===== config.mk =====
export PLATFORM = asap7
export DESIGN_NAME = bus_arbiter
export DESIGN_NICKNAME = d
export VERILOG_FILES = /design/src/rtl/bus_arbiter.sv
export SDC_FILE = /design/constraint.sdc
export NUM_CORES = 1
export LEC_CHECK = 0
export BUFFER_PORTS_ARGS = -buffer_cell BUFx2_ASAP7_75t_R
export CAP_MARGIN = 20
export CORE_UTILIZATION = 51
export CORNER = BC
export DETAILED_ROUTE_END_ITERATION = 6
export PLACE_DENSITY = 0.82
export SLEW_MARGIN = 20
export SYNTH_ARGS = -nofsm -noshare
export SYNTH_HDL_FRONTEND = slang
export SYNTH_SLANG_ARGS = --single-unit

===== constraint.sdc =====
# times in ps, capacitances in fF
create_clock -name clk -period 238 [get_ports clk]
set_input_delay 11.9 -clock clk [delete_from_list [all_inputs] [get_ports clk]]
set_output_delay 11.9 -clock clk [all_outputs]
set_load 0.5 [all_outputs]

===== src/rtl/bus_arbiter.sv =====
// N-channel memory-bus arbiter: picks one requester, runs a single bus transaction,
// then returns a one-cycle completion pulse with aligned load data or an error flag.
module bus_arbiter #(
  parameter int unsigned CHANNELS    = 2,
  parameter int unsigned ROUND_ROBIN = 0,
  parameter int unsigned TIMEOUT     = 0
) (
  input  logic                     clk,
  input  logic                     reset,
  input  logic [CHANNELS-1:0]      req_valid,
  input  logic [CHANNELS-1:0]      req_instruction,
  input  logic [CHANNELS-1:0]      req_store,
  input  logic [CHANNELS-1:0]      req_signed,
  input  logic [2*CHANNELS-1:0]    req_size,
  input  logic [32*CHANNELS-1:0]   req_address,
  input  logic [32*CHANNELS-1:0]   req_store_data,
  output logic [CHANNELS-1:0]      req_ready,
  output logic [CHANNELS-1:0]      req_error,
  output logic [31:0]              req_load_data,
  output logic                     ext_valid,
  output logic                     ext_instruction,
  input  logic                     ext_ready,
  output logic [31:0]              ext_address,
  output logic [31:0]              ext_write_data,
  output logic [3:0]               ext_write_strobe,
  input  logic [31:0]              ext_read_data
);

  localparam int unsigned ChW  = (CHANNELS > 1) ? $clog2(CHANNELS) : 1;
  localparam int unsigned CntW = (TIMEOUT > 1) ? $clog2(TIMEOUT) : 1;

  localparam logic [1:0] StIdle = 2'd0;
  localparam logic [1:0] StBus  = 2'd1;
  localparam logic [1:0] StResp = 2'd2;

  logic [1:0]      state_q, state_d;
  logic [ChW-1:0]  gnt_q, gnt_d;
  logic [ChW-1:0]  rr_ptr_q, rr_ptr_d;
  logic            instr_q, instr_d;
  logic            store_q, store_d;
  logic            signed_q, signed_d;
  logic [1:0]      size_q, size_d;
  logic [31:0]     addr_q, addr_d;
  logic [31:0]     wdata_q, wdata_d;
  logic            err_q, err_d;
  logic [CntW-1:0] cnt_q, cnt_d;
  logic [31:0]     load_q, load_d;

  logic           hit_any, hit_hi;
  logic [ChW-1:0] gnt_any, gnt_hi, gnt_sel;
  logic           sel_instr, sel_store, sel_signed, misaligned;
  logic [1:0]     sel_size;
  logic [31:0]    sel_addr, sel_wdata, shifted, aligned;

  // Descending scan so the lowest qualifying index wins; gnt_hi only counts indices at or
  // above the round-robin pointer, falling back to gnt_any to wrap around.
  always_comb begin
    hit_any = 1'b0;
    hit_hi  = 1'b0;
    gnt_any = '0;
    gnt_hi  = '0;
    for (int i = int'(CHANNELS) - 1; i >= 0; i--) begin
      if (req_valid[i]) begin
        hit_any = 1'b1;
        gnt_any = ChW'(i);
        if (i >= int'(rr_ptr_q)) begin
          hit_hi = 1'b1;
          gnt_hi = ChW'(i);
        end
      end
    end
    gnt_sel = ((ROUND_ROBIN != 0) && hit_hi) ? gnt_hi : gnt_any;
  end

  always_comb begin
    sel_instr  = 1'b0;
    sel_store  = 1'b0;
    sel_signed = 1'b0;
    sel_size   = 2'd0;
    sel_addr   = '0;
    sel_wdata  = '0;
    for (int i = 0; i < int'(CHANNELS); i++) begin
      if (gnt_sel == ChW'(i)) begin
        sel_instr  = req_instruction[i];
        sel_store  = req_store[i];
        sel_signed = req_signed[i];
        sel_size   = req_size[2*i +: 2];
        sel_addr   = req_address[32*i +: 32];
        sel_wdata  = req_store_data[32*i +: 32];
      end
    end
    misaligned = ((sel_size == 2'd1) && sel_addr[0]) ||
                 (sel_size[1] && (sel_addr[1:0] != 2'b00));
  end

  always_comb begin
    shifted = ext_read_data >> {addr_q[1:0], 3'b000};
    unique case (size_q)
      2'd0:    aligned = signed_q ? {{24{shifted[7]}}, shifted[7:0]} : {24'h0, shifted[7:0]};
      2'd1:    aligned = signed_q ? {{16{shifted[15]}}, shifted[15:0]} : {16'h0, shifted[15:0]};
      default: aligned = shifted;
    endcase
  end

  always_comb begin
    state_d  = state_q;
    gnt_d    = gnt_q;
    rr_ptr_d = rr_ptr_q;
    instr_d  = instr_q;
    store_d  = store_q;
    signed_d = signed_q;
    size_d   = size_q;
    addr_d   = addr_q;
    wdata_d  = wdata_q;
    err_d    = err_q;
    cnt_d    = cnt_q;
    load_d   = load_q;
    unique case (state_q)
      StIdle: begin
        if (hit_any) begin
          gnt_d    = gnt_sel;
          rr_ptr_d = (gnt_sel == ChW'(CHANNELS - 1)) ? '0 : gnt_sel + ChW'(1);
          instr_d  = sel_instr;
          store_d  = sel_store;
          signed_d = sel_signed;
          size_d   = sel_size;
          addr_d   = sel_addr;
          wdata_d  = sel_wdata;
          err_d    = misaligned;
          cnt_d    = '0;
          state_d  = misaligned ? StResp : StBus;
        end
      end
      StBus: begin
        // A ready arriving on the final count still completes normally.
        if (ext_ready) begin
          load_d  = aligned;
          state_d = StResp;
        end else if ((TIMEOUT > 0) && (cnt_q == CntW'(TIMEOUT - 1))) begin
          err_d   = 1'b1;
          state_d = StResp;
        end else begin
          cnt_d = cnt_q + CntW'(1);
        end
      end
      StResp:  state_d = StIdle;
      default: state_d = StIdle;
    endcase
  end

  always_ff @(posedge clk) begin
    if (reset) begin
      state_q  <= StIdle;
      gnt_q    <= '0;
      rr_ptr_q <= '0;
      instr_q  <= 1'b0;
      store_q  <= 1'b0;
      signed_q <= 1'b0;
      size_q   <= 2'd0;
      addr_q   <= '0;
      wdata_q  <= '0;
      err_q    <= 1'b0;
      cnt_q    <= '0;
      load_q   <= '0;
    end else begin
      state_q  <= state_d;
      gnt_q    <= gnt_d;
      rr_ptr_q <= rr_ptr_d;
      instr_q  <= instr_d;
      store_q  <= store_d;
      signed_q <= signed_d;
      size_q   <= size_d;
      addr_q   <= addr_d;
      wdata_q  <= wdata_d;
      err_q    <= err_d;
      cnt_q    <= cnt_d;
      load_q   <= load_d;
    end
  end

  always_comb begin
    for (int i = 0; i < int'(CHANNELS); i++) begin
      req_ready[i] = (state_q == StResp) && (gnt_q == ChW'(i));
      req_error[i] = (state_q == StResp) && (gnt_q == ChW'(i)) && err_q;
    end
    req_load_data   = load_q;
    ext_valid       = (state_q == StBus);
    ext_instruction = instr_q;
    ext_address     = {addr_q[31:2], 2'b00};
    unique case (size_q)
      2'd0: begin
        ext_write_strobe = 4'b0001 << addr_q[1:0];
        ext_write_data   = {4{wdata_q[7:0]}};
      end
      2'd1: begin
        ext_write_strobe = 4'b0011 << addr_q[1:0];
        ext_write_data   = {2{wdata_q[15:0]}};
      end
      default: begin
        ext_write_strobe = 4'b1111;
        ext_write_data   = wdata_q;
      end
    endcase
    if (!store_q) ext_write_strobe = 4'b0000;
  end

endmodule


* Yosys cells after proc, flatten, opt, wreduce, memory -nomap -nowiden
Index checks and enable logic that the tools add are counted.
** Operators by class
- $add $sub $neg :: 0
- $mul :: 0
- Div/mod/pow operators :: 0
- Magnitude comparators :: 0
- Equality and inequality tests :: 6
- Shift operators :: 3
- Multiplexer cells :: 19
- Bitwise logic cells :: 1
- Reductions and logical operators :: 13
** Operators by type and width (number)
- 32-bit 2-to-1 mux :: 4
- 32-bit one-hot mux with 2 select lines :: 2
- 32-bit by 5-bit right shift with 32-bit output :: 1
- 2-bit 2-to-1 mux :: 4
- 4-bit one-hot mux with 2 select lines :: 1
- 2-bit by 1-bit equality test with 1-bit output, second input constant :: 3
- 1-bit logical AND :: 6
- 1-bit 2-to-1 mux :: 6
- 2-bit AND reduction :: 3
- 2-bit logical NOT :: 2
- 4-bit 2-to-1 mux :: 1
- 2-bit one-hot mux with 2 select lines :: 1
- 1-bit by 2-bit left shift with 4-bit output, first input constant :: 1
- 2-bit by 2-bit left shift with 4-bit output, first input constant :: 1
- 2-bit equality test, second input constant :: 1
- 2-bit by 1-bit inequality test with 1-bit output, second input constant :: 1
- 2-bit inequality test, second input constant :: 1
- 2-bit nonzero test :: 1
- 1-bit logical OR :: 1
- 1-bit inverter :: 1
** Word-level totals
- Register bits :: 105
- Bits in latches :: 0
- Memory bits (writable) :: 0
- Memory bits (read-only) :: 0
- Input bits :: 175
- Output and inout bits :: 106
- Logic and storage cells :: 52
- Memories kept :: 0

* Longest topological paths before layout
Gate-level depths: netlist of the first run.
- Depth after elaboration :: 9
- Mapped depth :: 7

* Worst setup path after synthesis of the first run
Ideal clock, no wire load.
- Kind :: register to register
- From :: register addr_q[1]
- To :: register load_q[21], in the netlist req_load_data[21]
- Setup time :: 13.2 ps
- Arrival :: 175.8 ps
- Required time :: 224.8 ps
- Slack :: 49.0 ps
- Cell stages (with the launch flop) :: 8
- Path buffers :: 2
- Clock period less this slack :: 189.0 ps
- Cell sequence :: DFFHQNx1 INVx1 AOI21x1 OR5x1 OA211x2 BUFx6f BUFx12f AOI221x1
** Between the ends
- Longest elaborated chain between the ends :: 3
- Elaborated cells on any way between the ends :: 4
** Ends and longest elaborated chain
- start: declaration :: line 43 : logic [31:0] addr_q, addr_d;
- start signal: assignment :: line 173 : addr_q <= addr_d;
- 32-bit by 5-bit right shift with 32-bit output (*) :: line 97 : shifted = ext_read_data >> {addr_q[1:0], 3'b000};
- 32-bit 2-to-1 mux (on tied branches) :: line 100, 99
- 32-bit one-hot mux with 2 select lines (*) :: line 98 : unique case (size_q)
- end signal: assignment :: line 177 : load_q <= load_d;
- end: declaration :: line 47 : logic [31:0] load_q, load_d;
Every way passes the cells marked *; elsewhere a longest branch is shown, timed or not.
A chain may end at the register's enable or synchronous reset.

* Worst setup path in the final report of the first run
- From :: register size_q[1]
- To :: output port ext_write_data[12]
** Between the ends
- Longest elaborated chain between the ends :: 2
- Elaborated cells on any way between the ends :: 3
** Ends and longest elaborated chain
- start: declaration :: line 42 : logic [1:0] size_q, size_d;
- start signal: assignment :: line 172 : size_q <= size_d;
- 2-bit by 1-bit equality test with 1-bit output or 2-bit logical NOT (tied branches) :: line 190 : unique case (size_q)
- 32-bit one-hot mux with 2 select lines (*) :: line 190
- end: declaration :: line 24 : output logic [31:0] ext_write_data,
Marked as above.

==> summary.txt, run 1 <==
Final ANT Viol Nets - 0
Max Fclk - 4410 MHz
final hold violation count - 0
post-layout minimum cycle time - 227 ps
maximum clock path buffer count - 2
vias per inst - 6.97
Final setup viols - 0
final core occ - 66.5%
core area - 184 sq um
ranking of synthesized cells by area - DFFHQNx1 32%, OA211x2 12%, NAND2x1 11%, AO21x1 9.0%, BUFx2 8.6%
drt initial violations - 263
CP Class - reg -> out
Syn Inst Count - 831
Synth top area share - 32.1%
Synth area leader - DFFHQNx1
area of the die - 246 sq um
Most Crowded Layer GR - M2
Multi-input gate area - 51.4 sq um
worst slew pin tran - 119 ps
Required @ worst endpoint - 226 ps
vias in the first global route - 7989
RSZ-0062 raised after global routing - false
cell with the most instances after synthesis - NAND2x1
number of diodes - 0
Synth top cells by count - 116 x NAND2x1, 112 x BUFx2, 105 x DFFHQNx1, 104 x INVx1, 98 x AO21x1
Critical R2R Capture - req_load_data[24]
register area share after synthesis - 32.1%
clk root buf - BUFx4
Reg-to-Reg Start - addr_q[1]
M2 Usage GRT - 25.8%
Remaining DRCs - 0
GRT Total Usage - 12.1%
warnings from Yosys - 1
final WL - 2500 um
Syn-to-layout area delta - 28.1%
GRT M4 Usage - 4.91%
setup TNS - 0 ps
port buffer count - 278
PwrDens - 17500 nW/um^2
# rows - 50
Sink Count - 105
height of the die - 15.7 um
DRT Pass-1 Iters - 4
CP Capture Type - output port
fillcell total - 930
pin count of the biggest net entering global routing - 61
grt M3 use - 23.4%
Top FF cell, synth - DFFHQNx1
worst skew pair latency - 49 ps
Worst slew margin - 62.9%
post-layout net count - 1308
H-tree depth - 3
fraction of layout cells with a size suffix above 1 - 49.6%
outcome - finished, final reports clean
asr flop ratio synth - 0%
vias - 8609
Worst Setup Start Kind - flip-flop
crit path to - ext_write_data[12]
R2R setup slack - 28 ps
Pleak - 72.8 nW
FF+latch area - 30.6 sq um
first-pass GRT wire length - 3850 um
max-cap violation count - 0
total CTS buffers - 9
maximum VDD drop - 5.22 mV
mapped cell area - 95.4 sq um
I/O pins - 281
Avg WL per Cell - 2.03 um
Layout Skew - 3.23 ps
Initial Util - 51.9%
part of the cycle the worst path needs - 95.2%
critical path launch point - size_q[1]
CTS tree - built
post-detail-place hpwl - 1830 um
clock-pin slew on the worst setup and hold paths - 24 ps
Mean Syn Cell Area - 0.115 sq um
Final GP Congestion - 0.590
Hold WC Path Type - in -> reg
Overflow after GRT - 0
Slew Viols, Final - 0
Reg2Reg Depth - 6
setup ws final - 11.5 ps
FF+latch count, synth - 105
WP data arrival - 215 ps
Place WS - 28.9 ps
Max FO, Critical Path - 23
post-synth cell types - 27
Die Wd - 15.7 um
-- critical path: stages, from the launching register on --
cell,delay [ps]
DFFHQNx1,60
NAND2x1,22
BUFx3,32
NAND2x1,10
OA21x2,15
BUFx2,13
-- repair_timing --
action	CTS	global route
setup buffers	0	1
hold buffers	97	3
cloned	0	0
setup endpoints to repair	1	1
resized for setup	1	0
endpoints found under the hold margin	87	3
pin swaps	0	0
-- where the power goes --
| part | total [W] | internal (W) | switching (W) |
|---|---|---|---|
| clock network | 0.000392 | 0.000166 | 0.000227 |
| registers | 0.000874 | 0.000796 | 0.0000786 |
| logic | 0.000872 | 0.000470 | 0.000402 |
-- worst min path at each step --
stage,from,cells after the start,endpoint
global route,req_address[61],4,addr_q[29]
floorplan,ext_ready,2,state_q[0]
detailed placement,ext_ready,3,state_q[0]
CTS,req_address[36],4,addr_q[4]
global placement,ext_ready,3,state_q[0]
finish,req_address[47],4,addr_q[15]
-- routing by layer --
layer,share of wire (%),wire (um),vias to the layer above
M2,35,881,4370
M1,-,-,3388
M3,46,1150,677
M7,0,0,-
M6,0,0,0
M5,6.3,158,0
M4,13,320,174
-- stage by stage --
stage | hold slack [ps] | total power, W | cells | cell area [sq um]
floorplan | 18.0 | 0.00153 | 832 | 95.4
global placement | 35.6 | 0.00172 | 1121 | 113
detailed placement | 35.6 | 0.00173 | 1121 | 113
CTS | 0.147 | 0.00214 | 1232 | 122
global route | 0.0469 | 0.00221 | 1236 | 122
finish | 2.96 | 0.00214 | 1236 | 122
-- cell type report --
cell class | count | area share (%)
Multi-Input combinational cell | 504 | 42.0
Sequential cell | 105 | 25.1
Timing Repair Buffer | 405 | 25.0
Inverter | 106 | 3.83
Tap cell | 100 | 2.39
Clock buffer | 11 | 1.21
Clock inverter | 3 | 0.382
Tie cell | 2 | 0.0716
-- cells in the final DEF (no fill, tap or decap) --
cell type	netlist	layout
DFFHQNx1	105	104
AO32x1	1	1
INVx1	104	104
AND2x2	20	20
BUFx4f	0	1
AOI221x1	24	24
AO22x1	7	7
AO21x1	98	98
BUFx24	0	1
DFFHQNx2	0	1
INVx2	1	1
OA211x2	96	96
AOI21x1	19	19
TIELOx1	1	2
NOR2x1	10	10
CKINVDCx5p33	0	1
OAI21x1	9	9
OR3x1	2	2
NAND2x1	116	115
AO221x1	1	1
OR5x1	2	2
INVx3	1	3
BUFx3	0	16
OR2x2	4	4
OR4x1	1	1
AND2x4	1	1
BUFx4	0	9
AND3x1	73	73
BUFx2	112	378
NAND2x2	0	1
OA21x2	19	19
AND4x1	1	1
BUFx6f	2	11
-- logic make-up after synthesis --
kind of cell,count (synthesis),synth area share (%)
other cells,1,0.0459
compound gates,274,32.6
buf+inv,221,14.0
simple gates,230,21.2
flops,105,32.1
-- flip-flops by register name, summed over array words and instances, names as in the netlist --
| register | cells |
|---|---|
| wdata_q | 32 |
| err_q | 1 |
| state_q | 2 |
| gnt_q | 1 |
| signed_q | 1 |
| addr_q | 32 |
| req_load_data | 32 |
| ext_instruction | 1 |
| store_q | 1 |
| size_q | 2 |
(Power assumes the default switching activity.)
==> inputs of run 2 (changes only) <==
Settings changed: ABC_AREA from default to 1, CORE_UTILIZATION 51 to 52, PLACE_DENSITY 0.82 to 0.83.
==> run 2 against run 1 <==
Net effect:
- cell count grew 25%
- power rose by 15%
- sequential share of layout area is 3.5 points lower
- critical path type unchanged
- largest power group is now combinational logic
- highest routed layer unchanged
==> summary.txt, run 2 <==
Mean Syn Cell Area - 0.108 sq um
vias - 10300
DRT Pass-1 Iters - 4
Final setup viols - 0
H-tree depth - 3
Sink Count - 105
maximum clock path buffer count - 2
Hold Path Origin - req_store_data[23]
register area share after synthesis - 30.7%
Reg power frac - 34.8%
vias in the first global route - 9701
switching power - 0.000843 W
worst skew pair latency - 51 ps
vias per inst - 6.64
Overflow after GRT - 0
pin count of the biggest net entering global routing - 54
part of the cycle the worst path needs - 95.8%
Remaining DRCs - 0
Die Wd - 15.8 um
Synth top area share - 30.7%
fraction of layout cells with a size suffix above 1 - 51.9%
Required @ worst endpoint - 226 ps
DRT M2 WL - 902 um
Clk pwr share - 20.5%
Worst Setup Start Kind - flip-flop
worst-path cell chain - BUFx3 -> AND3x1 -> AO221x1 -> BUFx2
total CTS buffers - 9
commonest non-fill, non-tap cell in the layout - BUFx2
commonest non-fill, non-tap cells in the layout - 590 x BUFx2, 171 x INVx1, 132 x AO21x1
Max Fclk - 4380 MHz
area of the die - 251 sq um
Avg WL per Cell - 2.10 um
post-synth cell types - 27
Worst path slowest cell - DFFHQNx1
RSZ-0062 raised after global routing - false
final hold violation count - 0
CP Capture Type - output port
CP Class - reg -> out
placed cell area - 116 sq um
outcome - finished, final reports clean
WP data arrival - 216 ps
CP bufs+invs - 2
Final GP Congestion - 0.597
Pleak - 83.3 nW
critical path's largest stage delay - 60 ps
cell with the most instances after synthesis - INVx1
GRT Total Usage - 14.0%
final WL - 3250 um
Max FO, Critical Path - 24
final core occ - 76.2%
# rows - 50
clk root buf - BUFx4
first-pass GRT wire length - 4470 um
ranking of synthesized cells by area - DFFHQNx1 31%, AO21x1 12%, NOR2x1 8.5%, OA211x2 8.2%, NAND2x1 8.0%
warnings from Yosys - 1
Top FF cell, synth - DFFHQNx1
Syn-to-layout area delta - 42.1%
Place WS - 31.5 ps
DR top layer - M5
PwrDens - 17400 nW/um^2
drt initial violations - 190
post-layout minimum cycle time - 228 ps
setup TNS - 0 ps
height of the die - 15.8 um
Synth top cells by count - 173 x INVx1, 132 x AO21x1, 105 x DFFHQNx1, 97 x NOR2x1, 93 x BUFx2
mapped cell area - 99.7 sq um
M4 wire len - 459 um
number of diodes - 0
Reg-to-Reg Start - state_q[1]
CTS tree - built
clock-pin slew on the worst setup and hold paths - 24 ps
switching share of power - 34.2%
core area - 186 sq um
R2R setup slack - 12 ps
post-layout net count - 1617
maximum VDD drop - 6.67 mV
Hold WC Path Type - in -> reg
I/O pins - 281
worst slew pin tran - 107 ps
Syn Inst Count - 926
max-cap violation count - 0
critical path launch point - size_q[1]
Final ANT Viol Nets - 0
Initial Util - 53.6%
FF+latch count, synth - 105
combinational fraction of design power - 44.7%
port buffer count - 278
Layout Skew - 3.38 ps
Slew Viols, Final - 0
asr flop ratio synth - 0%
post-detail-place hpwl - 1880 um
post-route cell area - 142 sq um
setup ws final - 9.94 ps
Synth area leader - DFFHQNx1
CP delay by family, top - flip-flops
Pint - 0.00162 W
routed wl M3 - 1630 um
Worst slew margin - 66.5%
==> run 2: cell types whose count changed in the layout (fill, tap and decap cells not counted), sizes merged, moves of 5 or more <==
cell	delta
AO221	+7
NAND2	-22
OAI21	+5
AOI21	+40
OA21	+12
AND3	-60
OA211	-26
BUF	+205
INV	+74
AND2	-8
AO21	+34
AO22	-7
AOI221	-24
NOR2	+89
==> run 2: cells by family after synthesis <==
kind of cell | count (synthesis) | share of synthesized area, %
flip-flops | 105 | 30.7
AO/OA/AOI/OAI | 314 | 32.6
buffers and inverters | 284 | 16.6
AND/OR/NAND/NOR | 222 | 20.0
other | 1 | 0.0439
==> run 2: layout make-up <==
type,instances,area [sq um]
Clock inverter,4,0.437
Sequential cell,105,30.6
Tie cell,2,0.0875
Tap cell,100,2.92
Multi-Input combinational cell,537,52.6
Fill cell,756,44.2
Inverter,178,8.02
Clock buffer,12,2.03
Timing Repair Buffer,609,45.0
==> run 2: worst min-delay path, cell delays in order <==
cell	delay, ps
BUFx2	11
NAND2x1	7
OA211x2	16
BUFx2	12
NOR2x1	6
==> run 2: timing repair <==
| action | 4_1_cts | 5_1_grt |
|---|---|---|
| gates resized for setup | 2 | 0 |
| setup buffers | 0 | 0 |
| pin swaps | 0 | 1 |
| endpoints found under the hold margin | 99 | 32 |
| cloned | 0 | 1 |
| hold buffers | 251 | 61 |
| setup endpoints to repair | 2 | 20 |
==> run 2: worst paths after layout <==
kind	to	cells after the start
max	ext_write_data[24]	4
min	wdata_q[23]	5
max reg2reg	addr_q[5]	7
min reg2reg	req_load_data[19]	2
==> run 2: power groups by stage <==
stage                     Clock [W]  Combinational (W)  Sequential (W)
final                      0.000506            0.00110        0.000858
after global routing       0.000523            0.00114        0.000862
after CTS                  0.000500            0.00103        0.000854
after detailed placement          0           0.000866        0.000879
after global placement            0           0.000863        0.000878
after floorplan                   0           0.000698        0.000867
==> run 2: routing by layer <==
| layer | GRT usage [%] | vias up |
|---|---|---|
| M6 | 0 | 0 |
| M4 | 5.92 | 225 |
| M5 | 6.71 | 0 |
| M7 | 0 | - |
| M1 | - | 3943 |
| M2 | 25.4 | 5178 |
| M3 | 30.0 | 926 |
==> run 2: per-stage QoR <==
stage          instances  power, W  hold WS, ps
3_5_place_dp        1218   0.00175         29.1
2_1_floorplan        927   0.00157         16.0
6_report            1547   0.00247         1.15
4_1_cts             1485   0.00239        -14.1
5_1_grt             1547   0.00252        0.648
3_3_place_gp        1218   0.00174         29.1
==> inputs of run 3 (changes only) <==
Settings changed: ABC_AREA 1 to default, CORE_ASPECT_RATIO from default to 0.7, CORE_UTILIZATION 52 to 51, PLACE_DENSITY 0.83 to 0.82.
==> run 3 against run 2 <==
Net effect:
- wire length down 21%
- worst hold slack improved by 0.98 ps
- non-clock buffer count fell by 181
- power decreased by 11%
- core utilization down 9.6 points
- register-to-register slack improved by 9.8 ps
- worst setup slack better by 0.68 ps
- sequential share of layout area grew 3.2 points
- clock power shrank 14%
- clock-buffer cell count up 1
==> summary.txt, run 3 (synthesis gave the netlist of run 1 again) <==
vias - 8733
worst slew pin tran - 90.9 ps
commonest non-fill, non-tap cells in the layout - 401 x BUFx2, 115 x NAND2x1, 104 x INVx1
Layout Skew - 3.91 ps
post-detail-place hpwl - 1850 um
Worst slew margin - 71.6%
CP Class - reg -> out
Remaining DRCs - 0
Initial Util - 51.6%
area of the die - 247 sq um
fillcell total - 957
Max FO, Critical Path - 10
final hold violation count - 0
core area - 185 sq um
total power - 0.00219 W
worst-path cell chain - INVx1 -> BUFx3 -> OR3x1 -> OA211x2 -> NOR2x1 -> BUFx2
PwrDens - 17800 nW/um^2
H-tree depth - 3
placed cell area - 112 sq um
post-layout minimum cycle time - 227 ps
Overflow after GRT - 0
vias in the first global route - 8023
clock-pin slew on the worst setup and hold paths - 24 ps
Syn-to-layout area delta - 29.3%
I/O pins - 281
max-cap violation count - 0
CTS tree - built
CP bufs+invs - 3
fraction of layout cells with a size suffix above 1 - 50.7%
Hold WC Path Type - in -> reg
Avg WL per Cell - 2.06 um
final WL - 2560 um
Required @ worst endpoint - 226 ps
first-pass GRT wire length - 3910 um
Die Wd - 18.3 um
final core occ - 66.7%
GRT Total Usage - 12.2%
CP delay by family, top - flip-flops
number of diodes - 0
commonest non-fill, non-tap cell in the layout - BUFx2
Final ANT Viol Nets - 0
worst skew pair latency - 51 ps
WP data arrival - 215 ps
height of the die - 13.4 um
Sink Count - 105
outcome - finished, final reports clean
clk root buf - BUFx4
# rows - 42
post-layout net count - 1331
critical path's largest stage delay - 56 ps
pin count of the biggest net entering global routing - 48
maximum clock path buffer count - 2
Final setup viols - 0
total CTS buffers - 9
Multi-input gate area - 51.4 sq um
part of the cycle the worst path needs - 95.5%
post-route cell area - 123 sq um
Max Fclk - 4400 MHz
Pleak - 73.6 nW
vias per inst - 7.01
maximum VDD drop - 10.3 mV
FF+latch area - 30.6 sq um
DRT Pass-1 Iters - 4
Final GP Congestion - 0.573
Worst path slowest cell - DFFHQNx2
port buffer count - 278
Worst Setup Start Kind - flip-flop
Slew Viols, Final - 0
hold_ws - 2.13 ps
drt initial violations - 203
CP Capture Type - output port
-- run 3: changes by cell type in the layout (fill, tap and decap cells not counted), moves of 26 or more --
cell,delta
AO21x1,-34
NOR2x1,-88
OA211x2,+26
AND3x1,+60
BUFx2,-189
INVx1,-67
AOI21x1,-40
-- run 3: area by class of cell --
class	count	area share, %
multi-input combinational	504	41.7
timing repair buffer	428	25.9
sequential	105	24.9
inverter	106	3.80
tap	84	1.99
clock buffer	13	1.41
clock inverter	3	0.284
tie	2	0.0709
-- run 3: worst min-delay path, delay by kind of cell --
kind / cells / cell delay, ps
AO/OA/AOI/OAI: 2 / 33
buffers and inverters: 1 / 11
AND/OR/NAND/NOR: 1 / 11
-- run 3: worst paths after layout --
check             cells past startpoint  slack [ps]                   to         startpoint
setup / recovery                      6          11  ext_write_strobe[2]          addr_q[1]
hold / removal                        4           2           addr_q[27]    req_address[59]
setup reg to reg                      6          22    req_load_data[19]          addr_q[1]
hold reg to reg                       1          43    req_load_data[26]  req_load_data[26]
-- run 3: power by group --
part	internal [W]	total (W)	switching, W
sequential	0.000796	0.000875	0.0000795
combinational	0.000478	0.000881	0.000404
clock	0.000198	0.000435	0.000237
-- run 3: metrics by stage --
| step | cells | TNS [ps] | worst slack, ps |
|---|---|---|---|
| 2_1_floorplan | 832 | 0 | 49.0 |
| 3_3_place_gp | 1105 | 0 | 36.4 |
| 3_5_place_dp | 1105 | 0 | 31.2 |
| 4_1_cts | 1230 | 0 | 5.94 |
| 5_1_grt | 1245 | -0.180 | -0.180 |
| 6_report | 1245 | 0 | 10.6 |
-- run 3: layer usage --
layer  wire [um]  vias to the layer above  share of wire, %  GRT usage (%)
M1             -                     3436                 -              -
M2           926                     4432                36           27.7
M3          1110                      705                43           21.5
M4           393                      160                15           6.84
M5           126                        0               4.9           3.86
M6             0                        0                 0              0
M7             0                        -                 0              0
-- run 3: repair_timing --
item                                    4_1_cts  5_1_grt
setup buffers                                 0        3
hold endpoints to repair                     91       12
endpoints found under the setup margin        1       13
resized for setup                             1        1
gates cloned                                  0        0
pin swaps                                     0        0
hold buffers                                109       12
